File: src/rtl/stream_mux_arb.sv
// stream_mux_arb: N-input valid/ready stream multiplexer with a single
// registered output beat. Channel selection is either directed by 'sel'
// (mode=0) or round-robin among requesting channels (mode=1).
module stream_mux_arb #(
  parameter int WIDTH = 32,
  parameter int N     = 4,
  parameter int SELW  = (N > 1) ? $clog2(N) : 1
) (
  input  logic               clk,
  input  logic               rst_n,
  input  logic               mode,
  input  logic [SELW-1:0]    sel,
  input  logic [N-1:0]       in_valid,
  input  logic [N*WIDTH-1:0] in_data,
  output logic [N-1:0]       in_ready,
  output logic               out_valid,
  output logic [WIDTH-1:0]   out_data,
  output logic [SELW-1:0]    out_ch,
  input  logic               out_ready
);

  logic            can_load;
  logic            grant_valid;
  logic [SELW-1:0] grant_idx;
  logic [SELW-1:0] rr_idx;
  logic [SELW-1:0] last;

  // The output register may take a new beat when empty or being drained.
  // Holding rst_n low also blocks every grant so no channel sees ready
  // while the block is in reset.
  assign can_load = rst_n & (~out_valid | out_ready);

  // Pick at most one channel: the selected one in directed mode, or the
  // first requester after the last winner in round-robin mode.
  always_comb begin
    // NOTE: every signal written here gets a default first, otherwise
    // paths that skip an assignment would infer latches.
    grant_valid = 1'b0;
    grant_idx   = '0;
    rr_idx      = '0;
    if (can_load) begin
      if (!mode) begin
        // A select beyond the last channel never grants.
        if ((int'(sel) < N) && in_valid[sel]) begin
          grant_valid = 1'b1;
          grant_idx   = sel;
        end
      end else begin
        for (int k = 1; k <= N; k++) begin
          rr_idx = SELW'((int'(last) + k) % N);
          if (!grant_valid && in_valid[rr_idx]) begin
            grant_valid = 1'b1;
            grant_idx   = rr_idx;
          end
        end
      end
    end
  end

  // Ready is one-hot on the granted channel, or all zero.
  always_comb begin
    in_ready = '0;
    if (grant_valid) begin
      in_ready[grant_idx] = 1'b1;
    end
  end

  // Output register and round-robin pointer; a grant always implies a
  // transfer because ready is only raised for a valid channel.
  always_ff @(posedge clk or negedge rst_n) begin
    if (!rst_n) begin
      // NOTE: the data/channel registers are reset too, so out_data and
      // out_ch read as zero after reset rather than holding stale values.
      out_valid <= 1'b0;
      out_data  <= '0;
      out_ch    <= '0;
      last      <= SELW'(N - 1);
    end else begin
      // NOTE: non-blocking assignments keep every register updating from
      // pre-edge values regardless of statement order.
      if (grant_valid) begin
        out_valid <= 1'b1;
        out_data  <= in_data[grant_idx*WIDTH +: WIDTH];
        out_ch    <= grant_idx;
        if (mode) begin
          last <= grant_idx;
        end
      end else if (out_ready) begin
        out_valid <= 1'b0;
      end
    end
  end

endmodule
File: config.mk
export PLATFORM = ihp-sg13g2
export DESIGN_NAME = stream_mux_arb
export DESIGN_NICKNAME = d
export VERILOG_FILES = /design/src/rtl/stream_mux_arb.sv
export SDC_FILE = /design/constraint.sdc
export NUM_CORES = 1
export LEC_CHECK = 0
export BUFFER_PORTS_ARGS = -buffer_cell sg13g2_buf_2
export CAP_MARGIN = 20
export CORE_ASPECT_RATIO = 2
export CORE_MARGIN = 20
export CORE_UTILIZATION = 49
export DETAILED_ROUTE_END_ITERATION = 10
export PLACE_DENSITY = 0.94
export SYNTH_ARGS = -nofsm -noshare
export SYNTH_HDL_FRONTEND = slang
export SYNTH_SLANG_ARGS = --single-unit
File: constraint.sdc
create_clock -name clk -period 3.6 [get_ports clk]
set_input_delay 0.54 -clock clk [delete_from_list [all_inputs] [get_ports clk]]
set_output_delay 0.54 -clock clk [all_outputs]
set_load 0.005 [all_outputs]
======== Yosys cells after proc, flatten, opt, wreduce, memory -nomap -nowiden ========
Cells that the tools add are included.
storage, ports and cells
  output and inout port bits .............. 39
  memories ................................ 0
  memory bits (writable) .................. 0
  bits in latches ......................... 0
  register bits after elaboration ......... 37
  input bits .............................. 138
  bits in read-only memories .............. 0
cells by class
  div/mod/pow operators ................... 0
  $add $sub $neg .......................... 4
  equality and inequality tests ........... 0
  muxes and demuxes ....................... 35
  bitwise gates (word level) .............. 3
  reduce and logical (&&, ||, !) cells .... 9
  shift operators ......................... 1
  multiply operators ...................... 0
  $lt $le $gt $ge ......................... 7
operators by type and width
  kind                 count
  $shiftx 128x8->32    1
  $mux 1               21
  $lt 2x3->1 const B   6
  $mux 2               7
  $bmux 1 s2           5
  $add 2x1->2 const B  2
  $add 2x2->2 const B  2
  $logic_and 1x1->1    4
  $mux 4               1
  $logic_not 1->1      3
  $demux 1 s2          1
  $ge 2x1->1 const B   1
  $reduce_and 2->1     1
  $reduce_bool 2->1    1
  $and 1x1->1          1
  $not 1->1            1
  $or 1x1->1           1

======== Longest topological paths before layout ========
Gate-level depths: netlist (run 1).
  word-level depth ........................ 26
  depth in mapped cells ................... 9
  depth with buffers taken out ............ 7

======== Least setup slack after synthesis (run 1) ========
OpenSTA, ideal clock, no wires.
  path type ............................... in2out
  start ................................... in in_valid[3]
  end ..................................... out in_ready[0]
  cell stages on the path ................. 7
  arrival ................................. 1432 ps
  path buffers ............................ 1
  setup slack ............................. 1628 ps
  required time ........................... 3060 ps
  cells stage by stage .................... nor2b_1 -> a21o_1 -> a221oi_1 -> a21oi_2 -> nor2_2 -> buf_8 -> and2_1
between the ends
  word-level cells in the longest chain between the ends .. 25
  elaborated cells on any way between the ends .. 42
  classes of those cells .................. 2 x order compare; 33 x mux; 7 x reduce/logical
ends and longest elaborated chain
  what                                                                   line  text
  from (decl)                                                            13    input logic [N-1:0] in_valid,
  $bmux 1 s2                                                             51    if (!grant_valid && in_valid[rr_idx]) begin
  $mux 1 (implied by the code)                                           51
  $mux 1                                                                 51
  $mux 1                                                                 42    if (!mode) begin
  $mux 1                                                                 41    if (can_load) begin
  $logic_not 1->1                                                        51
  $logic_and 1x1->1                                                      51
  $mux 1                                                                 51
  [... 9 more ...]                                                       --
  $mux 2                                                                 51
  $mux 2                                                                 42
  $mux 2                                                                 41
  $lt 2x3->1 (implied by the code) / $ge 2x1->1 (equally long branches)  64    in_ready[grant_idx] = 1'b1;
  $logic_and 1x1->1 (implied by the code)                                64
  $mux 1 (implied by the code)                                           64
  $demux 1 s2                                                            64
  $mux 4 (*)                                                             63    if (grant_valid) begin
  to (decl)                                                              15    output logic [N-1:0] in_ready,
Every way passes the cells marked *; elsewhere a longest branch is shown, timed or not. The select of a mux whose other input is x is not followed.

======== Worst setup path in the final report (run 1) ========
  start ................................... in in_valid[2]
  end ..................................... out in_ready[2]
The elaborated chain is that of the path after synthesis.

==> results of run 1 <==
-- per-stage QoR --
step	setup slack [ns]	utilization (%)	instance area [um^2]	std cells	hold slack [ns]
5_1_grt	1.31	70.5	6360	493	0.316
6_report	1.42	70.5	6360	493	0.290
2_1_floorplan	1.63	-	4620	292	0.274
3_3_place_gp	1.42	68.9	6210	481	0.276
3_5_place_dp	1.34	68.9	6210	481	0.283
4_1_cts	1.40	70.5	6360	493	0.295
-- worst min path at each step --
stage	from	endpoint	slack, ns	depth (start not counted)
after floorplan	out_ch[0]	out_ch[0]	0.27	2
after global placement	out_ch[0]	out_ch[0]	0.28	2
after detailed placement	out_ch[0]	out_ch[0]	0.28	2
after CTS	out_ch[0]	out_ch[0]	0.30	2
after global routing	out_data[27]	out_data[27]	0.32	2
final	out_ch[0]	out_ch[0]	0.29	2
-- placed cells by master (no fill, tap or decap) --
| cell type | n |
|---|---|
| a21o_1 | 5 |
| a21oi_1 | 26 |
| a21oi_2 | 1 |
| a221oi_1 | 21 |
| a22oi_1 | 12 |
| and2_1 | 4 |
| buf_1 | 33 |
| buf_2 | 176 |
| buf_4 | 9 |
| dfrbpq_1 | 37 |
| inv_1 | 26 |
| mux2_1 | 47 |
| nand2_1 | 23 |
| nand2_2 | 9 |
| nand2b_1 | 5 |
| nand3_1 | 2 |
| nor2_1 | 26 |
| nor2_2 | 1 |
| nor2b_1 | 22 |
| nor3_1 | 1 |
| o21ai_1 | 6 |
| or2_1 | 1 |
-- layout make-up --
| class | instances | share of cell area [%] |
|---|---|---|
| clock buffers | 9 | 2.05 |
| clock inverters | 3 | 0.257 |
| inverters | 23 | 1.97 |
| multi-input cells | 212 | 38.3 |
| flip-flops and latches | 37 | 28.5 |
| repair buffers | 209 | 28.9 |
-- state kept, by name, indices dropped and copies added (netlist names) --
name,count
out_ch,2
last,2
out_valid,1
out_data,32
-- cells by family after synthesis --
group	share of synthesized area, %
simple gates	16.9
compound gates	17.4
mux	18.5
buf+inv	8.01
flops	39.2
-- metal layers --
| layer | track usage, % | vias to the layer above |
|---|---|---|
| Metal1 | - | 1454 |
| Metal2 | 31.8 | 1230 |
| Metal4 | 0.204 | 0 |
| Metal5 | 0 | - |
| Metal3 | 12.3 | 114 |
-- power breakdown --
group / total [mW] / internal (mW) / switching [mW]
registers: 0.760 / 0.714 / 0.0454
clock network: 0.184 / 0.0939 / 0.0902
logic: 0.438 / 0.234 / 0.204
-- worst max-delay path, cell delays in order --
cell and delay, ns:
buf_2 0.09, nand2_1 0.09, o21ai_1 0.11, o21ai_1 0.09
o21ai_1 0.25, buf_1 0.26, and2_1 0.13, buf_2 0.08
==> metrics, run 1 <==
Post-CTS Setup Bufs=0; Cell Pwr Density=217 nW/um^2; worst-path fanout max=8; syn_area_per_cell=15.8 um^2; Pwr Total=1.38 mW; area occupied by multi-input gates=2440 um^2; clk sinks=37; Critical path origin=in_valid[2]; crit share post-route=60.5%; I/O pin cnt=177; vias in the first global route=2778; most common cell in the netlist=mux2_1; critical path capture point type=primary output; syn nets=430; Seq cells post-synth=37; Worst VDD drop=2410 uV; critical path arrival=1.64 ns; Synth area leaders=dfrbpq_1 39%, mux2_1 18%, a221oi_1 6.6%, a21oi_1 5.1%, nor2b_1 4.3%; die area=19300 um^2; reg-to-reg startpoint=last[1]; CTS Hold Bufs=0; Die Y=177 um; ys flop type=dfrbpq_1; cell count after synthesis=292; via-per-instance ratio=5.68; Fin Setup TNS=0 ns; top cell type by total area after synthesis=dfrbpq_1; RSZ-0062 raised after global routing=no; Final Hold Vio Count=0; end of the worst register-to-register path=out_data[17]; wl on Metal2=8.54 mm; well tap count=0; DR iter-0 viols=223; commonest cells in the netlist=47 x mux2_1, 37 x dfrbpq_1, 26 x a21oi_1, 26 x nor2_1; H-tree level count=3; clk buf depth=2; Syn. warnings=1; drt drc=0; WS Path Type=input pin to primary output; antenna diode count=0; Reg2Reg Depth=9; core area=9020 um^2; Initial Utilization=51.2%; post-route ant nets=0; CTS tree=built; type of the most critical hold path=flip-flop to flip-flop; clk_skew=0.00246 ns; max-fanout violation count=0; Top Layer Used=Metal4; Worst R2R Setup Slack=1.71 ns; Worst-path clk slew=0.04 ns; register area=1810 um^2; CTS Buf Count=9; initial antenna violation count=0; Yosys top cell area share=39.2%; final max-slew violation count=0; std cell rows=35; total of max-cap violations=0; Worst Path Required=3.06 ns; synthesized area=4620 um^2; final worst path period need=2.18 ns; Seq/Total Area, Yosys=39.2%; DR WL Metal3=4.89 mm; first-pass GRT wire length=20.9 mm; IO buf count=176; DP Wirelength=12.5 mm; final wirelength=14.3 mm; Pre-Repair DR Iteration Count=4; Rel. slew slack=80.9%; worst setup path end=in_ready[2]; Clock Latency Late Sink=0.22 ns; post-cts repair resize count=0; Layout area overhead=37.6%; fmax=0.459 GHz; CP Launch Type=input pin; Worst Max-Slew Pin Slew=0.478 ns; status=complete, no violations; Pleak=210 nW; largest net degree at the start of global routing=9; drt wl/cell=28.9 um; routed vias=2798; Layout Nets=630; Overflow after GRT=0; # setup viols final=0; layout cell share with drive strength beyond 1=39.8%; GRT Util Overall=10.3%; CTS Root Cell=buf_4; die width=109 um; GPL Wtd Cong=0.633; wire length on Metal4=844 um; final-layout fill cell count=455; Synth cell types=23
No activity file was read; power rests on OpenSTA's default activity.
==> inputs of run 2 (changes only) <==
--- a/config.mk
+++ b/config.mk
@@ -9,9 +9,9 @@
 export CAP_MARGIN = 20
 export CORE_ASPECT_RATIO = 2
 export CORE_MARGIN = 20
-export CORE_UTILIZATION = 49
+export CORE_UTILIZATION = 46
 export DETAILED_ROUTE_END_ITERATION = 10
-export PLACE_DENSITY = 0.94
+export PLACE_DENSITY = 0.89
 export SYNTH_ARGS = -nofsm -noshare
 export SYNTH_HDL_FRONTEND = slang
 export SYNTH_SLANG_ARGS = --single-unit
==> constraint.sdc (replaced) <==
create_clock -name clk -period 2.28 [get_ports clk]
set_input_delay 0.342 -clock clk [delete_from_list [all_inputs] [get_ports clk]]
set_output_delay 0.342 -clock clk [all_outputs]
set_load 0.005 [all_outputs]
==> metrics, run 2 (synthesis results as in run 1) <==
CTS Buf Count=9 (unchanged); I/O pin cnt=177 (unchanged); die width=111 um (was 109 um); clk buf depth=2 (unchanged); vias in the first global route=2901 (was 2778); Post-CTS Setup Bufs=0 (unchanged); H-tree level count=3 (unchanged); worst-path fanout max=8 (unchanged); post-cts repair resize count=0 (unchanged); commonest non-fill, non-tap cell in the layout=buf_2 (unchanged); Initial Utilization=48.1% (was 51.2%); Fin Setup TNS=0 ns (unchanged); Worst VDD drop=4660 uV (was 2410 uV); max-fanout violation count=0 (unchanged); core area=9600 um^2 (was 9020 um^2); sw frac=25.0% (was 24.6%); final max-slew violation count=0 (unchanged); routed vias=2951 (was 2798); critical path capture point type=primary output (unchanged); worst hold margin=0.294 ns (was 0.290 ns); final worst path period need=1.82 ns; CTS Hold Bufs=0 (unchanged); layout cell share with drive strength beyond 1=40.6% (was 39.8%); Pint=1.65 mW (was 1.04 mW); Pleak=245 nW (was 210 nW); max reg flops=32 (unchanged); WS Path Type=flip-flop to primary output (was input pin to primary output); std cell rows=36 (was 35); antenna diode count=0 (unchanged); well tap count=0 (unchanged); # setup viols final=0 (unchanged); crit share post-route=79.6%; status=complete, no violations (unchanged); Rel. slew slack=87.7% (was 80.9%); GPL Wtd Cong=0.619 (was 0.633); drt drc=0 (unchanged); post-route ant nets=0 (unchanged); Layout area overhead=38.1% (was 37.6%); Reg power frac=54.3% (was 55.0%); initial antenna violation count=0 (unchanged); critical path arrival=1.47 ns (was 1.64 ns); DR iter-0 viols=265 (was 223); NetSw=0.552 mW (was 0.340 mW); first-pass GRT wire length=22.0 mm (was 20.9 mm); Worst Path Required=1.94 ns (was 3.06 ns); Pre-Repair DR Iteration Count=5 (was 4); most frequent cells in the layout=179 x buf_2, 47 x mux2_1, 37 x dfrbpq_1 (was 176 x buf_2, 47 x mux2_1, 37 x dfrbpq_1); largest net degree at the start of global routing=9 (unchanged); Final Hold Vio Count=0 (unchanged); CTS tree=built (unchanged); clk sinks=37 (unchanged); Largest Register=out_data (unchanged); CP Launch Type=flip-flop (was input pin); clk_skew=0.00322 ns (was 0.00246 ns); Comb pwr share=32.4% (was 31.7%); Worst-path clk slew=0.04 ns (about the same); total of max-cap violations=0 (unchanged); Clock Latency Late Sink=0.23 ns (was 0.22 ns); die area=20200 um^2 (was 19300 um^2); fmax=0.551 GHz; drt wl/cell=30.2 um (was 28.9 um); IO buf count=176 (unchanged); Die Y=182 um (was 177 um); type of the most critical hold path=flip-flop to flip-flop (unchanged); Cell Pwr Density=346 nW/um^2 (was 217 nW/um^2); RSZ-0062 raised after global routing=no (unchanged); DP Wirelength=12.9 mm (was 12.5 mm); Worst Max-Slew Pin Slew=0.308 ns (was 0.478 ns); final wirelength=14.9 mm (was 14.3 mm); via-per-instance ratio=5.99 (was 5.68); CTS Root Cell=buf_4 (unchanged); GRT Util Overall=10.4% (was 10.3%); Overflow after GRT=0 (unchanged); clock share of power=13.3% (about the same); Pwr Total=2.21 mW (was 1.38 mW); Layout Nets=630 (unchanged); largest registers=out_data: 32 flops, last: 2 flops, out_ch: 2 flops (unchanged)
run 2: changes by cell type in the layout (fill, tap and decap cells not counted):
cell | before | now
buf_1 | 33 | 29
buf_8 | 0 | 1
buf_2 | 176 | 179
run 2: final timing paths:
path                           start           end  slack, ns  depth (start not counted)
max reg2reg                  last[0]   out_data[4]       0.60                          9
max in group asynchronous      rst_n  out_data[13]       1.27                          4
max                          last[0]   in_ready[0]       0.46                          7
min reg2reg                out_ch[0]     out_ch[0]       0.29                          2
min                        out_ch[0]     out_ch[0]       0.29                          2
min in group asynchronous      rst_n       last[1]       0.32                          1
run 2: power groups by stage:
| stage | sequential, mW | clock (mW) | combinational (mW) |
|---|---|---|---|
| after detailed placement | 1.21 | 0 | 0.717 |
| final | 1.20 | 0.294 | 0.714 |
| after floorplan | 1.20 | 0 | 0.371 |
| after global routing | 1.21 | 0.329 | 0.780 |
| after global placement | 1.20 | 0 | 0.690 |
| after CTS | 1.20 | 0.300 | 0.717 |
run 2: worst max-delay path, stage by stage (launching register included):
cell and delay (ns):
dfrbpq_1 0.23, nand2b_1 0.11, a21o_1 0.12, a221oi_1 0.23, a21oi_2 0.16, nor2_2 0.18, and2_1 0.13, buf_2 0.08
run 2: cell type report:
class | count | area, um^2
Clock buffer | 9 | 131
Clock inverter | 3 | 16.3
Fill cell | 498 | 3220
Inverter | 23 | 125
Multi-Input combinational cell | 212 | 2440
Sequential cell | 37 | 1810
Timing Repair Buffer | 209 | 1860
run 2: routing by layer:
metal / wire length (um) / track usage [%]
Metal5: 18 / 0
Metal4: 1310 / 0.899
Metal2: 8580 / 31.5
Metal3: 4960 / 12.0
run 2: stage by stage:
| stage | utilization, % | setup slack, ns | instance area (um^2) | cells |
|---|---|---|---|---|
| 3_5_place_dp | 64.9 | 0.443 | 6230 | 481 |
| 6_report | 66.5 | 0.465 | 6380 | 493 |
| 2_1_floorplan | - | 0.704 | 4620 | 292 |
| 3_3_place_gp | 64.9 | 0.482 | 6230 | 481 |
| 4_1_cts | 66.5 | 0.450 | 6380 | 493 |
| 5_1_grt | 66.5 | 0.332 | 6380 | 493 |
==> inputs of run 3 (changes only) <==
--- a/config.mk
+++ b/config.mk
@@ -5,11 +5,12 @@
 export SDC_FILE = /design/constraint.sdc
 export NUM_CORES = 1
 export LEC_CHECK = 0
+export ABC_AREA = 1
 export BUFFER_PORTS_ARGS = -buffer_cell sg13g2_buf_2
 export CAP_MARGIN = 20
 export CORE_ASPECT_RATIO = 2
 export CORE_MARGIN = 20
-export CORE_UTILIZATION = 46
+export CORE_UTILIZATION = 49
 export DETAILED_ROUTE_END_ITERATION = 10
 export PLACE_DENSITY = 0.89
 export SYNTH_ARGS = -nofsm -noshare
==> constraint.sdc (replaced) <==
create_clock -name clk -period 1.75 [get_ports clk]
set_input_delay 0.2625 -clock clk [delete_from_list [all_inputs] [get_ports clk]]
set_output_delay 0.2625 -clock clk [all_outputs]
set_load 0.005 [all_outputs]
==> metrics, run 3 <==
status=complete, no violations (unchanged); Overflow after GRT=0 (unchanged); drt wl/cell=27.4 um (was 30.2 um); Synth cell types=24 (was 23); most used cell, CP=nand2_2; worst hold margin=0.250 ns (was 0.294 ns); Largest Register=out_data (unchanged); Clock Latency Late Sink=0.17 ns (was 0.23 ns); post-route ant nets=0 (unchanged); wire length on Metal4=1.87 mm (was 1.31 mm); commonest non-fill, non-tap cell in the layout=buf_2 (unchanged); die area=22400 um^2 (was 20200 um^2); WS Path Type=flip-flop to primary output (unchanged); post-placement cell count=647 (was 481); Worst Path Required=1.49 ns (was 1.94 ns); Seq cells post-synth=37 (unchanged); Die Y=192 um (was 182 um); critical path capture point type=primary output (unchanged); register area=1810 um^2 (about the same); max reg flops=32 (unchanged); worst-path fanout max=8 (unchanged); reg-to-reg startpoint=last[0] (unchanged); critical path arrival=1.46 ns (was 1.47 ns); die width=116 um (was 111 um); slowest CP cell=dfrbpq_2 (was dfrbpq_1); layout cell share with drive strength beyond 1=42.8% (was 40.6%); syn_area_per_cell=12.8 um^2 (was 15.8 um^2); routed vias=3914 (was 2951); drt drc=0 (unchanged); Yosys top cell area share=31.8% (was 39.2%); H-tree level count=3 (unchanged); most frequent cells in the layout=189 x buf_2, 102 x nand3_1, 55 x nor2b_1 (was 179 x buf_2, 47 x mux2_1, 37 x dfrbpq_1); Hold Path End=out_valid (was out_ch[0]); # setup viols final=0 (unchanged); CP max stage delay=0.20 ns (was 0.23 ns); Initial Utilization=50.9% (was 48.1%); CP top delay family=simple AND/OR/NAND/NOR gates (was compound AO/OA/AOI/OAI gates); Layout area overhead=37.1% (was 38.1%); DR WL Metal3=6.34 mm (was 4.96 mm); Final Hold Vio Count=0 (unchanged); Worst VDD drop=10200 uV (was 4660 uV); IO buf count=176 (unchanged); WP buf/inv=4 (was 1); first-pass GRT wire length=27.0 mm (was 22.0 mm); clk sinks=37 (unchanged); Worst Max-Slew Pin Slew=0.232 ns (was 0.308 ns); Seq/Total Area, Yosys=31.8% (was 39.2%); Worst-path clk slew=0.03 ns (was 0.04 ns); vias in the first global route=3748 (was 2901); wl on Metal2=10.3 mm (was 8.58 mm); final worst path period need=1.72 ns; CTS Root Cell=buf_8 (was buf_4); Synth area leaders=dfrbpq_1 32%, nand3_1 16%, nor2b_1 8.8%, nor2b_2 8.0%, nand2_1 6.8% (was dfrbpq_1 39%, mux2_1 18%, a221oi_1 6.6%, a21oi_1 5.1%, nor2b_1 4.3%); Reg2Reg Depth=17 (was 9); Syn. warnings=1 (unchanged); cell count after synthesis=446 (was 292); largest registers=out_data: 32 flops, last: 2 flops, out_ch: 2 flops (unchanged); DP Wirelength=15.6 mm (was 12.9 mm); top cell type by total area after synthesis=dfrbpq_1 (unchanged); crit share post-route=98.3%; largest net degree at the start of global routing=9 (unchanged); Worst R2R Setup Slack=0.06 ns (was 0.60 ns); Cell Pwr Density=582 nW/um^2 (was 346 nW/um^2); CTS Buf Count=9 (unchanged); GPL Wtd Cong=0.615 (was 0.619); well tap count=0 (unchanged); core area=11200 um^2 (was 9600 um^2); commonest cells in the netlist=102 x nand3_1, 55 x nor2b_1, 53 x nand2_1 (was 47 x mux2_1, 37 x dfrbpq_1, 26 x a21oi_1, 26 x nor2_1); total of max-cap violations=0 (unchanged); WHS Path Cells=2 (unchanged); DP Area=7340 um^2 (was 6230 um^2); initial antenna violation count=0 (unchanged); final wirelength=18.5 mm (was 14.9 mm); hold path startpoint=out_ready (was out_ch[0]); synthesized area=5700 um^2 (was 4620 um^2); most common cell in the netlist=nand3_1 (was mux2_1); final max-slew violation count=0 (unchanged); GRT Util Overall=11.3% (was 10.4%); DR iter-0 viols=371 (was 265); CP Launch Type=flip-flop (unchanged); antenna diode count=0 (unchanged); crit path cell chain=buf_8, inv_8, nand2_2, nand2_2, nor2_2, nor2_1, nand2_1, nand3_1, nand2_2, nand2_2, nor2_2, buf_8, buf_8 (was nand2b_1, a21o_1, a221oi_1, a21oi_2, nor2_2, and2_1, buf_2); std cell rows=39 (was 36); area occupied by multi-input gates=3430 um^2 (was 2440 um^2); Pre-Repair DR Iteration Count=4 (was 5); max-fanout violation count=0 (unchanged); via-per-instance ratio=5.80 (was 5.99); final instance area=7810 um^2 (was 6380 um^2); syn nets=584 (was 430); Pwr Total=4.54 mW (was 2.21 mW); clk_skew=0.00309 ns (was 0.00322 ns); CTS tree=built (unchanged); type of the most critical hold path=input pin to flip-flop (was flip-flop to flip-flop); fmax=0.581 GHz; Layout Nets=812 (was 630); I/O pin cnt=177 (unchanged); ys flop type=dfrbpq_1 (unchanged); end of the worst register-to-register path=out_data[8] (was out_data[4]); Pleak=271 nW (was 245 nW); final-layout fill cell count=562 (was 498); final non-filler cell total=675 (was 493); clk buf depth=2 (unchanged); Rel. slew slack=90.7% (was 87.7%)
## run 3: cell count changes in the layout (fill, tap and decap cells not counted), sizes merged, moves of 3 or more
cell	change
a21oi	-11
a221oi	-21
a22oi	-12
and2	-4
buf	+37
inv	-7
mux2	-47
nand2	+41
nand2b	+28
nand3	+100
nor2	+11
nor2b	+69
o21ai	-3
## run 3: worst max path at each step
stage	startpoint	endpoint	slack (ns)	cells past startpoint
after global placement	last[0]	in_ready[2]	0.08	11
after CTS	last[0]	in_ready[2]	-0.005	11
after global routing	last[0]	in_ready[2]	-0.04	13
after detailed placement	last[0]	out_data[14]	0.0001	14
final	last[0]	in_ready[2]	0.03	13
after floorplan	last[0]	out_data[12]	0.38	15
## run 3: kinds of logic (layout without fill, tap and decap cells)
logic type      count (synthesis)  count (layout)  synth area share [%]
compound gates                 22              22                  3.89
simple gates                  340             340                  55.2
buf+inv                        45             274                  8.60
flops                          37              37                  31.8
xor+xnor                        2               2                 0.510
## run 3: worst register-to-register path, stage by stage, from the launching register on
cell and delay [ns]:
dfrbpq_2 0.20, buf_8 0.10, inv_8 0.03, nand2_2 0.04, nand2_2 0.09, nor2_2 0.09
nor2_1 0.05, nand2_1 0.05, nand3_1 0.11, nand2_2 0.05, nand2_2 0.12, buf_8 0.11
buf_2 0.10, buf_1 0.15, nand3_1 0.06, nand3_1 0.09, nor2b_1 0.09, nor2b_2 0.04
## run 3: area by class of cell
class                      count  share of cell area [%]
clock buffer                   9                    2.72
clock inverter                 3                   0.209
inverter                      16                    1.30
multi-input combinational    364                    43.9
sequential                    37                    23.2
timing repair buffer         246                    28.6
## run 3: metal layers
layer / GRT usage (%) / vias up / share of wire (%)
Metal1: - / 1919 / -
Metal2: 33.7 / 1763 / 56
Metal3: 13.1 / 232 / 34
Metal4: 1.59 / 0 / 10
Metal5: 0 / - / 0
## run 3: repair_timing
| item | 4_1_cts | 5_1_grt |
|---|---|---|
| endpoints found under the setup margin | 7 | 36 |
| hold buffers | 0 | 0 |
| hold endpoints to repair | 0 | 0 |
| pin swaps | 2 | 4 |
| gates resized for setup | 2 | 20 |
| setup buffers | 7 | 9 |
## run 3: through the flow
| step | setup WS, ns | TNS, ns | utilization, % |
|---|---|---|---|
| finish | 0.0300 | 0 | 69.8 |
| global route | -0.0375 | -0.283 | 69.8 |
| CTS | -0.00458 | -0.00491 | 68.2 |
| detailed placement | 0.0000976 | 0 | 65.7 |
| global placement | 0.0757 | 0 | 65.7 |
| floorplan | 0.384 | 0 | - |
## run 3: report_power, final
part | total, mW | switching, mW | internal, mW
logic | 2.11 | 1.04 | 1.08
clock network | 0.617 | 0.235 | 0.382
registers | 1.81 | 0.147 | 1.67
